`src/rtl/ex_pkg.sv`:
```
// Shared definitions for the execute stage: ALU opcodes, forwarding selects, MUL FSM states.
package ex_pkg;

    localparam int ALUFN_W = 3;
    localparam int FWD_W   = 2;

    localparam logic [ALUFN_W-1:0] ALU_ADD = 3'd0;
    localparam logic [ALUFN_W-1:0] ALU_SUB = 3'd1;
    localparam logic [ALUFN_W-1:0] ALU_AND = 3'd2;
    localparam logic [ALUFN_W-1:0] ALU_OR  = 3'd3;
    localparam logic [ALUFN_W-1:0] ALU_XOR = 3'd4;
    localparam logic [ALUFN_W-1:0] ALU_SLT = 3'd5;
    localparam logic [ALUFN_W-1:0] ALU_SHL = 3'd6;
    localparam logic [ALUFN_W-1:0] ALU_MUL = 3'd7;

    localparam logic [FWD_W-1:0] FWD_REG   = 2'd0;
    localparam logic [FWD_W-1:0] FWD_EXMEM = 2'd1;
    localparam logic [FWD_W-1:0] FWD_MEMWB = 2'd2;

    typedef enum logic {
        MUL_IDLE = 1'b0,
        MUL_BUSY = 1'b1
    } mul_state_e;

endpackage

```
`src/rtl/ex_stage_l3_seq_mul_unit.sv`:
```
// Iterative shift-add multiplier: one partial product per cycle, DATA_W cycles after load.
// done marks the final step; product is that step's accumulator value (low DATA_W bits).
module seq_mul_unit
    import ex_pkg::*;
#(
    parameter int DATA_W = 8
) (
    input  logic              clk2,
    input  logic              rst_n,
    input  logic              start,
    input  logic              abort,
    input  logic [DATA_W-1:0] op_a,
    input  logic [DATA_W-1:0] op_b,
    output logic              busy,
    output logic              done,
    output logic [DATA_W-1:0] product
);

    localparam int CNT_W = (DATA_W > 1) ? $clog2(DATA_W) : 1;
    localparam logic [CNT_W-1:0] LAST = CNT_W'(DATA_W - 1);

    mul_state_e        state;
    logic [DATA_W-1:0] mcand, mplier, acc, acc_next;
    logic [CNT_W-1:0]  cnt;

    assign acc_next = mplier[0] ? acc + mcand : acc;
    assign busy     = (state == MUL_BUSY);
    assign done     = busy && (cnt == LAST);
    assign product  = acc_next;

    always_ff @(posedge clk2) begin
        if (!rst_n) begin
            state  <= MUL_IDLE;
            mcand  <= '0;
            mplier <= '0;
            acc    <= '0;
            cnt    <= '0;
        end else if (abort) begin
            state <= MUL_IDLE;
        end else begin
            case (state)
                MUL_IDLE: begin
                    if (start) begin
                        mcand  <= op_a;
                        mplier <= op_b;
                        acc    <= '0;
                        cnt    <= '0;
                        state  <= MUL_BUSY;
                    end
                end
                MUL_BUSY: begin
                    acc    <= acc_next;
                    mcand  <= mcand << 1;
                    mplier <= mplier >> 1;
                    cnt    <= cnt + 1'b1;
                    if (cnt == LAST) state <= MUL_IDLE;
                end
                default: state <= MUL_IDLE;
            endcase
        end
    end

endmodule

```
`src/rtl/ex_stage_l3.sv`:
```
// Execute stage: operand forwarding, single-cycle ALU and EX/MEM register.
// EX_MUL_EN enables the iterative multiplier for alufn 7; otherwise MUL yields 0 in one cycle.
module ex_stage_l3
    import ex_pkg::*;
#(
    parameter int DATA_W  = 8,
    parameter int RADDR_W = 3
) (
    input  logic               clk2,
    input  logic               rst_n,
    input  logic               in_valid,
    input  logic [DATA_W-1:0]  imm_in,
    input  logic [DATA_W-1:0]  a_in,
    input  logic [DATA_W-1:0]  b_in,
    input  logic [FWD_W-1:0]   fwd_a_sel,
    input  logic [FWD_W-1:0]   fwd_b_sel,
    input  logic [DATA_W-1:0]  exmem_fwd,
    input  logic [DATA_W-1:0]  memwb_fwd,
    input  logic               alusrc_in,
    input  logic [ALUFN_W-1:0] alufn_in,
    input  logic               memwrite_in,
    input  logic               memread_in,
    input  logic               memtoreg_in,
    input  logic               regwrite_in,
    input  logic [RADDR_W-1:0] regwradd_in,
    input  logic               flush,
    output logic               stall_o,
    output logic               out_valid,
    output logic [DATA_W-1:0]  alu_result,
    output logic [DATA_W-1:0]  store_data,
    output logic               zero,
    output logic               memwrite_o,
    output logic               memread_o,
    output logic               memtoreg_o,
    output logic               regwrite_o,
    output logic [RADDR_W-1:0] regwradd_o
);

    logic [DATA_W-1:0] op1, fwd_b, op2, alu_y, res;
    logic              ld_instr;

    function automatic logic [DATA_W-1:0] fwd_mux(input logic [FWD_W-1:0] sel,
                                                  input logic [DATA_W-1:0] r,
                                                  input logic [DATA_W-1:0] ex,
                                                  input logic [DATA_W-1:0] mw);
        case (sel)
            FWD_EXMEM: return ex;
            FWD_MEMWB: return mw;
            default:   return r;
        endcase
    endfunction

    assign op1   = fwd_mux(fwd_a_sel, a_in, exmem_fwd, memwb_fwd);
    assign fwd_b = fwd_mux(fwd_b_sel, b_in, exmem_fwd, memwb_fwd);
    assign op2   = alusrc_in ? imm_in : fwd_b;

    always_comb begin
        alu_y = '0;
        case (alufn_in)
            ALU_ADD: alu_y = op1 + op2;
            ALU_SUB: alu_y = op1 - op2;
            ALU_AND: alu_y = op1 & op2;
            ALU_OR:  alu_y = op1 | op2;
            ALU_XOR: alu_y = op1 ^ op2;
            ALU_SLT: alu_y = {{(DATA_W-1){1'b0}}, ($signed(op1) < $signed(op2))};
            ALU_SHL: alu_y = op1 << op2[2:0];
            default: alu_y = '0;
        endcase
    end

`ifdef EX_MUL_EN
    logic              is_mul, mul_start, mul_busy, mul_done;
    logic [DATA_W-1:0] mul_prod;

    assign is_mul    = in_valid && (alufn_in == ALU_MUL);
    assign mul_start = is_mul && !mul_busy && !flush;

    seq_mul_unit #(.DATA_W(DATA_W)) u_mul (
        .clk2    (clk2),
        .rst_n   (rst_n),
        .start   (mul_start),
        .abort   (flush),
        .op_a    (op1),
        .op_b    (op2),
        .busy    (mul_busy),
        .done    (mul_done),
        .product (mul_prod)
    );

    // Release the stall on the final step so upstream advances on the completion edge.
    assign stall_o = rst_n && !flush && (mul_start || (mul_busy && !mul_done));

    always_comb begin
        ld_instr = in_valid;
        res      = alu_y;
        if (mul_busy) begin
            ld_instr = mul_done;
            res      = mul_prod;
        end else if (is_mul) begin
            ld_instr = 1'b0;
        end
    end
`else
    assign stall_o = 1'b0;

    always_comb begin
        ld_instr = in_valid;
        res      = alu_y;
    end
`endif

    always_ff @(posedge clk2) begin
        if (!rst_n) begin
            out_valid  <= 1'b0;
            alu_result <= '0;
            store_data <= '0;
            zero       <= 1'b0;
            memwrite_o <= 1'b0;
            memread_o  <= 1'b0;
            memtoreg_o <= 1'b0;
            regwrite_o <= 1'b0;
            regwradd_o <= '0;
        end else if (flush || !ld_instr) begin
            // Bubble: kill side effects, leave data fields as they were.
            out_valid  <= 1'b0;
            memwrite_o <= 1'b0;
            memread_o  <= 1'b0;
            memtoreg_o <= 1'b0;
            regwrite_o <= 1'b0;
        end else begin
            out_valid  <= 1'b1;
            alu_result <= res;
            store_data <= fwd_b;
            zero       <= (res == '0);
            memwrite_o <= memwrite_in;
            memread_o  <= memread_in;
            memtoreg_o <= memtoreg_in;
            regwrite_o <= regwrite_in;
            regwradd_o <= regwradd_in;
        end
    end

endmodule

```
`config.mk`:
```
export PLATFORM = asap7
export DESIGN_NAME = ex_stage_l3
export DESIGN_NICKNAME = d
export VERILOG_FILES = /design/src/rtl/ex_pkg.sv /design/src/rtl/ex_stage_l3_seq_mul_unit.sv /design/src/rtl/ex_stage_l3.sv
export SDC_FILE = /design/constraint.sdc
export NUM_CORES = 1
export LEC_CHECK = 0
export BUFFER_PORTS_ARGS = -buffer_cell BUFx3_ASAP7_75t_R
export CAP_MARGIN = 20
export CORE_ASPECT_RATIO = 1.5
export CORE_UTILIZATION = 45
export CORNER = BC
export CTS_CLUSTER_DIAMETER = 8
export CTS_CLUSTER_SIZE = 10
export DETAILED_ROUTE_END_ITERATION = 8
export PLACE_DENSITY_LB_ADDON = 0.05
export SYNTH_ARGS = -nofsm -noshare
export SYNTH_HDL_FRONTEND = slang
export SYNTH_SLANG_ARGS = --single-unit
```
`constraint.sdc`:
```
# times in ps, capacitances in fF
create_clock -name clk2 -period 470 [get_ports clk2]
set_input_delay 47 -clock clk2 [delete_from_list [all_inputs] [get_ports clk2]]
set_output_delay 47 -clock clk2 [all_outputs]
set_load 0.5 [all_outputs]
```
# After elaboration in Yosys (flattened, before gate mapping)
# Cells that the tools add are included.
classes:
  addsub: 2
  order_cmp: 1
  n_eq_ne: 10
  n_shift: 1
  mux: 5
  bitwise: 4
  n_reduce_logical: 5
op_table:
  columns: ["cell", "n"]
  rows:
  - ["$pmux 8 s7", 1]
  - ["$pmux 8 s2", 2]
  - ["$eq 3x3->1 const B", 3]
  - ["$add 8x8->8", 1]
  - ["$and 8x8->8", 1]
  - ["$logic_not 8->1", 1]
  - ["$lt 8x8->1", 1]
  - ["$mux 8", 1]
  - ["$or 8x8->8", 1]
  - ["$shl 8x3->8", 1]
  - ["$sub 8x8->8", 1]
  - ["$xor 8x8->8", 1]
  - ["$eq 3x2->1 const B", 2]
  - ["$eq 2x1->1 const B", 2]
  - ["$eq 2x2->1 const B", 2]
  - ["$eq 3x1->1 const B", 1]
  - ["$logic_not 3->1", 1]
  - ["$reduce_or 2->1", 1]
  - ["$logic_not 1->1", 1]
  - ["$logic_or 1x1->1", 1]
  - ["$mux 1", 1]
  - ["$not 1->1", 1]
word_totals:
  regBits: 25
  in_bits: 59
  output_inout_bits: 26
  elab_cells: 37

# Logic depth before layout (Yosys ltp)
# Gate-level depths: netlist of the first run.
depth:
  depth_word: 6
  mapped_depth: 17
  ltp_nobuf: 14

# Least setup slack after synthesis of the first run
# No wires, ideal clock.
synth_path:
  path_kind: "in2reg"
  from: "in fwd_b_sel[1]"
  to: "reg zero"
  setup_time_ps: 15.3
  arrival_ps: 375.6
  required_time_ps: 454.7
  setup_slack_ps: 79.1
  path_stages: 16
  n_path_buf: 3
  path_cell_list: "BUFx6f BUFx12f NAND2x1 OA211x2 AO221x1 BUFx2 OR2x2 FAx1 FAx1 AND3x1 AO21x1 AO32x1 AOI211x1 AND4x1 AND5x1 AO33x2"
synth_via:
  elab_chain_len: 6
  word_cells_on_any_way: 13
  classes_between: "add/sub: 2; order compare: 1; eq/ne: 2; shift: 1; mux: 3; bitwise: 3; reduce/logical: 1"
synth_rtl:
  columns: ["element", "line_no", "source"]
  rows:
  - ["start, declared", "ex_stage_l3.sv:16", "input logic [FWD_W-1:0] fwd_b_sel,"]
  - ["$eq 2x2->1 or $eq 2x1->1 (tied branches)", "ex_stage_l3.sv:46", "case (sel)"]
  - ["$pmux 8 s2 (*)", "ex_stage_l3.sv:46", null]
  - ["$mux 8 (*)", "ex_stage_l3.sv:55", "assign op2 = alusrc_in ? imm_in : fwd_b;"]
  - ["$sub 8x8->8 (tied with other cells)", "ex_stage_l3.sv:61", "ALU_SUB: alu_y = op1 - op2;"]
  - ["$pmux 8 s7 (*)", "ex_stage_l3.sv:59", "case (alufn_in)"]
  - ["$logic_not 8->1 (*)", "ex_stage_l3.sv:134", "zero <= (res == '0);"]
  - ["end signal, assigned", "ex_stage_l3.sv:134", null]
  - ["end, declared", "ex_stage_l3.sv:31", "output logic zero,"]
# Every way passes the cells marked *; elsewhere a longest branch is shown, timed or not.
# A chain may end at the register's enable or synchronous reset.

# Worst setup path in the final report of the first run
# Ends and elaborated chain as after synthesis.

==> results.txt, run 1 <==
setup_tns: 0 ps
chip height: 14.6 um
Sw Ratio: 39.0%
status: finished clean
drt first pass iters: 4
critical-path maximum fanout: 37
WL final: 1230 um
Gate power share: 59.7%
worst-path cell chain: BUFx3 > NAND2x1 > OA211x2 > AO221x2 > INVx3 > FAx1 > OA21x2 > OA21x2 > NAND2x1 > AO221x1 > OAI22x1 > AND4x1 > AND5x1 > AO33x2
DR DRC count: 0
share of post-route cells with drive strength above 1: 44.4%
gr usage total: 9.75%
PortBufs: 83
vias in the first global route: 3933
global-route wire length before repair: 1900 um
total of max-cap violations: 0
sequential share of the synthesized area: 15.3%
Post-CTS Setup Bufs: 0
WP data arrival: 395 ps
worst hold path class: input pin to flip-flop
crit-path max cell delay: 44 ps
Synth area leader: DFFHQNx1
sinks on the clock net: 25
library cells used by synthesis: 44
Yosys top cell area share: 15.3%
clk root buf: BUFx4
Initial Util: 45.9%
worst skew pair latency: 41 ps
Synth Instances: 439
grt total ovfl: 0
placed insts: 590
CP max-delay cell: AO221x2
antenna-violating nets left: 0
core area: 104 um^2
type of element capturing the critical path: flip-flop
CTS tree: built
Initial DRC Count: 73
Non-Filler Instances: 594
largest net degree at the start of global routing: 38
maximum clock rate: 2770 MHz
Mapped Area: 47.7 um^2
CTS resizes: 0
fin. max-slew vios: 0
DIE AREA: 152 um^2
Post-Syn Nets: 501
synth top area cells: DFFHQNx1, OA211x2, AO21x1
Setup WS pre-CTS: 63.8 ps
Worst VDD drop: 1.20 mV
Clock Skew: 0 ps
Clk network pwr share: 13.8%
Layout area overhead: 17.3%
layout net count: 565
kind of cell adding the most delay to the critical path: compound AO/OA/AOI/OAI gates
Synth Warn #: 1
Rows: 46
Vias: 4136
Pleak: 35.3 nW
fin crit period: 361 ps
CP required: 504 ps
asr flop ratio synth: 0%
vias per cell: 6.96
post-detail-place hpwl: 1050 um
min setup slack post-route: 109 ps
sequential share of power: 26.5%
final core utilization: 53.8%
Buf/Inv on CP: 2
kind of critical path: input pin to flip-flop
gpl congestion: 0.576
Avg WL per Cell: 2.07 um
Yosys reg bits: 25
Setup crit start kind: input pin
Hold Fails Final Rpt: 0
CTS H-tree depth: 1
Syn Area/Cell: 0.109 um^2
die span in x: 10.4 um
unrepaired setup endpoints after global routing: false
flop-to-flop setup slack: 384 ps
n_diodes: 0
Internal Power: 202 uW
pwr/cell area: 5920 mW/mm^2
CTS Buf Count: 3
hold_buf cts: 0
Max-slew headroom: 70.0%
IO Pins: 85
CTS max path bufs: 2
Most used DFF post-synth: DFFHQNx1
worst slew pin tran: 95.9 ps
Setup Viol. Count Final: 0
Final Cycle Share: 76.8%
Worst-path clk slew: 23 ps
switching pwr: 129 uW
## stage by stage
stage | hold slack [ps] | total power [mW] | cell area [um^2]
after floorplan | 39.1 | 0.251 | 47.7
after global placement | 41.2 | 0.287 | 55.5
after detailed placement | 41.1 | 0.288 | 55.5
after CTS | 13.8 | 0.331 | 56.0
after global routing | 12.5 | 0.341 | 56.0
final | 13.8 | 0.331 | 56.0
## worst reg2reg max path, delay by kind of cell (launching register included)
kind / cells / stage delay (ps)
compound gates: 2 / 41
flops: 1 / 38
buf+inv: 1 / 8
## flip-flops by register name, summed over array words and instances (netlist names)
| register | flops |
|---|---|
| regwradd_o | 3 |
| out_valid | 1 |
| memwrite_o | 1 |
| zero | 1 |
| regwrite_o | 1 |
| memread_o | 1 |
| alu_result | 8 |
| store_data | 8 |
| memtoreg_o | 1 |
## placed cells by master, fill, tap and decap left out, types with 2 or more instances in the layout
master / count
BUFx3: 85
AND3x1: 16
AO32x1: 2
FAx1: 3
OA31x2: 2
OA21x2: 13
OAI21x1: 8
AO221x1: 6
OA211x2: 44
INVx3: 2
INVx1: 62
NOR2x1: 16
MAJx2: 9
AOI22x1: 3
NAND2x1: 43
INVx2: 3
AO21x1: 47
AND2x2: 35
AOI21x1: 11
OR4x1: 3
XOR2x2: 3
OR2x2: 7
AOI221x1: 6
XNOR2x2: 7
DFFHQNx1: 25
OR3x1: 7
AND4x1: 3
BUFx4: 3
OA22x2: 2
AOI211x1: 11
NAND3x1: 3
## logic make-up after synthesis
group / after synthesis / synth area share (%)
AOI/OAI and AO/OA: 162 / 40.5
and+or+nand+nor: 136 / 25.9
buffers and inverters: 93 / 11.2
DFF: 25 / 15.3
adders and majority gates: 12 / 3.76
xor gates and xnor gates: 10 / 3.36
other: 1 / 0.0917
## cell type report
class,count,area [um^2]
flip-flops and latches,25,7.29
tie cells,1,0.0437
inverters,67,3.03
multi-input cells,320,35.1
repair buffers,85,7.44
well taps,92,2.68
clock buffers,3,0.306
clock inverters,1,0.117
fillers,631,48.0
## power groups by stage
stage / Combinational [mW] / Sequential [mW] / Clock [mW]
floorplan: 0.161 / 0.0905 / 0
CTS: 0.197 / 0.0876 / 0.0461
detailed placement: 0.197 / 0.0907 / 0
global route: 0.205 / 0.0879 / 0.0485
finish: 0.198 / 0.0876 / 0.0457
global placement: 0.196 / 0.0907 / 0
## final timing paths
kind,endpoint,cells after the start,start
min reg2reg,alu_result[1]$_SDFFE_PN0N_,1,alu_result[1]$_SDFFE_PN0N_
min,memwrite_o$_SDFF_PP0_,2,memwrite_in
max reg2reg,alu_result[3]$_SDFFE_PN0N_,3,alu_result[3]$_SDFFE_PN0N_
max,zero$_SDFFE_PN0N_,14,fwd_b_sel[1]
## layer usage
| metal | up-vias | routed length (um) | part of all wire, % | global-route usage, % |
|---|---|---|---|---|
| M7 | - | 0 | 0 | 0 |
| M6 | 0 | 0 | 0 | 0 |
| M5 | 0 | 44 | 3.6 | 2.92 |
| M4 | 47 | 90 | 7.3 | 2.11 |
| M3 | 231 | 693 | 56 | 23.8 |
| M2 | 2204 | 398 | 32 | 17.5 |
| M1 | 1654 | - | - | - |
## synthesized netlist by cell type (2+ instances only)
library cell  instances
NAND3x1               3
OR4x1                 3
INVx1                62
INVx3                 2
BUFx2                19
OA211x2              44
AO21x1               47
OA22x2                2
AND4x1                3
INVx2                 3
AOI22x1               3
AOI21x1              11
BUFx3                 4
OA31x2                2
AOI211x1             11
OA21x2               13
BUFx6f                2
OAI21x1               8
XOR2x2                3
AND3x1               16
AO221x1               6
NOR2x1               16
DFFHQNx1             25
FAx1                  3
AO32x1                2
NAND2x1              43
AOI221x1              6
OR3x1                 7
OR2x2                 7
MAJx2                 9
XNOR2x2               7
AND2x2               35
(Power assumes the default switching activity.)
==> run 2: changes to the inputs <==
--- a/config.mk
+++ b/config.mk
@@ -5,6 +5,7 @@
 export SDC_FILE = /design/constraint.sdc
 export NUM_CORES = 1
 export LEC_CHECK = 0
+export ABC_AREA = 1
 export BUFFER_PORTS_ARGS = -buffer_cell BUFx3_ASAP7_75t_R
 export CAP_MARGIN = 20
 export CORE_ASPECT_RATIO = 1.5
==> constraint.sdc (replaced) <==
# times in ps, capacitances in fF
create_clock -name clk2 -period 345 [get_ports clk2]
set_input_delay 34.5 -clock clk2 [delete_from_list [all_inputs] [get_ports clk2]]
set_output_delay 34.5 -clock clk2 [all_outputs]
set_load 0.5 [all_outputs]
==> run 2 against run 1 <==
Clock skew unchanged. Combinational power rose by 60%. Routed wire length rose by 8.5%. Design area is 17% higher. Non-clock buffer count rose by 20. Critical endpoint unchanged. Largest power group unchanged.
==> results.txt, run 2 <==
R2R Path Start: store_data[0]$_SDFFE_PN0N_ (was alu_result[3]$_SDFFE_PN0N_)
antenna-violating nets left: 0 (unchanged)
drt first pass iters: 3 (was 4)
Syn Area/Cell: 0.104 um^2 (was 0.109 um^2)
DR DRC count: 0 (unchanged)
worst setup path endpoint: zero$_SDFFE_PN0N_ (unchanged)
Yosys reg bits: 25 (unchanged)
RR Endpoint: store_data[0]$_SDFFE_PN0N_ (was alu_result[3]$_SDFFE_PN0N_)
core area: 118 um^2 (was 104 um^2)
vias per cell: 6.04 (was 6.96)
global-route wire length before repair: 2110 um (was 1900 um)
status: finished clean (unchanged)
gr usage total: 9.76% (was 9.75%)
vias in the first global route: 4423 (was 3933)
worst setup path start: fwd_b_sel[1] (unchanged)
gpl congestion: 0.587 (was 0.576)
pwr/cell area: 7630 mW/mm^2 (was 5920 mW/mm^2)
type of element capturing the critical path: flip-flop (unchanged)
Most used DFF post-synth: DFFHQNx1 (unchanged)
placed insts: 706 (was 590)
Hold Fails Final Rpt: 0 (unchanged)
Setup crit start kind: input pin (unchanged)
critical-path maximum fanout: 4 (was 37)
IO Pins: 85 (unchanged)
commonest non-fill, non-tap cell in the layout: BUFx3 (unchanged)
most common cell in the netlist: INVx1 (unchanged)
share of post-route cells with drive strength above 1: 32.5% (was 44.4%)
unrepaired setup endpoints after global routing: false (unchanged)
Post-CTS Setup Bufs: 0 (unchanged)
kind of critical path: input pin to flip-flop (unchanged)
Worst-path clk slew: 24 ps (was 23 ps)
sequential share of the synthesized area: 13.4% (was 15.3%)
total of max-cap violations: 0 (unchanged)
n_diodes: 0 (unchanged)
Synth Warn #: 1 (unchanged)
fin. max-slew vios: 0 (unchanged)
Synth area leader: DFFHQNx1 (unchanged)
biggest regs: alu_result: 8 flops, store_data: 8 flops, regwradd_o: 3 flops (unchanged)
WP data arrival: 320 ps (was 395 ps)
grt total ovfl: 0 (unchanged)
Post-synth top cells: INVx1, NAND2x1, NOR2x1 (was INVx1, AO21x1, OA211x2)
worst slew pin tran: 56.8 ps (was 95.9 ps)
Setup Viol. Count Final: 0 (unchanged)
# fillers: 728 (was 631)
Max-slew headroom: 82.3% (was 70.0%)
Post-Syn Nets: 581 (was 501)
worst skew pair latency: 42 ps (was 41 ps)
library cells used by synthesis: 36 (was 44)
CP required: 377 ps (was 504 ps)
post-detail-place hpwl: 1210 um (was 1050 um)
Synth Instances: 519 (was 439)
Pleak: 41.5 nW (was 35.3 nW)
Avg WL per Cell: 1.87 um (was 2.07 um)
Mapped Area: 54.2 um^2 (was 47.7 um^2)
chip height: 15.4 um (was 14.6 um)
WL final: 1330 um (was 1230 um)
sinks on the clock net: 25 (unchanged)
CTS tree: built (unchanged)
R2R cell count: 3 (unchanged)
Yosys top cell area share: 13.4% (was 15.3%)
multi-input logic area: 40.9 um^2 (was 35.1 um^2)
Final Cycle Share: 83.3%
synth top area cells: DFFHQNx1, NAND2x1, OAI21x1 (was DFFHQNx1, OA211x2, AO21x1)
maximum clock rate: 3480 MHz
Initial Util: 46.0% (was 45.9%)
fin crit period: 287 ps
worst hold path class: input pin to flip-flop (unchanged)
total power: 500 uW (was 331 uW)
Clock Skew: 0 ps (unchanged)
DIE AREA: 169 um^2 (was 152 um^2)
Non-Filler Instances: 714 (was 594)
FF/Latch Area: 7.29 um^2 (unchanged)
largest net degree at the start of global routing: 20 (was 38)
CTS H-tree depth: 1 (unchanged)
Layout area overhead: 20.8% (was 17.3%)
Initial DRC Count: 50 (was 73)
CTS max path bufs: 2 (unchanged)
Worst VDD drop: 2.20 mV (was 1.20 mV)
PortBufs: 83 (unchanged)
clk root buf: BUFx4 (unchanged)
WHS Path Cells: 2 (unchanged)
layout net count: 679 (was 565)
CTS Buf Count: 3 (unchanged)
asr flop ratio synth: 0% (unchanged)
commonest non-fill, non-tap cells in the layout: BUFx3, INVx1, NAND2x1 (was BUFx3, INVx1, AO21x1)
Vias: 4313 (was 4136)
die span in x: 11.0 um (was 10.4 um)
Rows: 49 (was 46)
flop-to-flop setup slack: 258 ps (was 384 ps)
run 2: changes by cell type after synthesis, moves of 29 or more:
cell | previous run | this run
AO21x1 | 47 | 14
AOI21x1 | 11 | 40
INVx1 | 62 | 96
NAND2x1 | 43 | 80
NOR2x1 | 16 | 56
OA211x2 | 44 | 9
OAI21x1 | 8 | 48
run 2: timing repair:
action	CTS	global route
hold buffers	1	3
endpoints found under the hold margin	1	3
gates resized for setup	0	0
run 2: layout make-up:
class                   count  area share, %
tie cells                   1         0.0668
clock buffers               3          0.467
clock inverters             1          0.178
well taps                  98           4.36
multi-input cells         376           62.4
repair buffers            105           13.9
flip-flops and latches     25           11.1
inverters                 105           7.50
run 2: how the worst min path moves through the flow:
stage,from,end,slack [ps]
after global placement,alu_result[4]$_SDFFE_PN0N_,alu_result[4]$_SDFFE_PN0N_,41
after global routing,regwradd_in[2],regwradd_o[2]$_SDFFE_PN0N_,2
after floorplan,memread_in,memread_o$_SDFF_PP0_,37
after CTS,regwrite_in,regwrite_o$_SDFF_PP0_,0.03
final,regwradd_in[1],regwradd_o[1]$_SDFFE_PN0N_,3
after detailed placement,alu_result[4]$_SDFFE_PN0N_,alu_result[4]$_SDFFE_PN0N_,41
run 2: kinds of logic (layout without fill, tap and decap cells):
family	after synthesis	after routing	synth area share (%)
fa+ha+maj	3	3	1.13
buf+inv	117	214	11.3
compound gates	148	148	31.4
flops	25	25	13.4
xor+xnor	6	6	1.77
simple gates	219	219	40.8
other cells	1	1	0.0807
run 2: worst max-delay path: stages:
cell and delay (ps):
BUFx3 18, XNOR2x2 33, NAND2x2 13, INVx1 8, OAI21x1 15, NAND2x2 10
NAND2x2 10, FAx1 25, FAx1 49, NAND2x1 12, OA21x2 17, NAND2x1 7
NOR2x1 9, NAND3x1 10, NOR2x1 11, NAND3x1 9, NOR2x1 9, NAND2x1 8
AOI21x1 9
run 2: per-stage QoR:
stage / cell area [um^2] / utilization, % / hold WS (ps) / worst slack [ps] / TNS [ps]
floorplan: 54.4 / - / 36.7 / -6.69 / -6.69
global placement: 64.8 / 55.0 / 40.9 / 13.3 / 0
detailed placement: 64.8 / 55.0 / 40.9 / 8.99 / 0
CTS: 65.3 / 55.4 / 0.0279 / 57.7 / 0
global route: 65.5 / 55.6 / 2.14 / 45.1 / 0
finish: 65.5 / 55.6 / 3.27 / 57.6 / 0
run 2: layer usage:
layer	routed length, um	up-vias	GRT usage, %
M2	421	2270	16.9
M1	-	1841	-
M3	792	151	24.7
M7	0	-	0
M4	60	51	1.70
M6	0	0	0
M5	56	0	2.78
run 2: power breakdown:
group | switching (mW) | internal [mW]
combinational | 0.193 | 0.123
clock | 0.0403 | 0.0240
sequential | 0.00211 | 0.117
total | 0.236 | 0.264
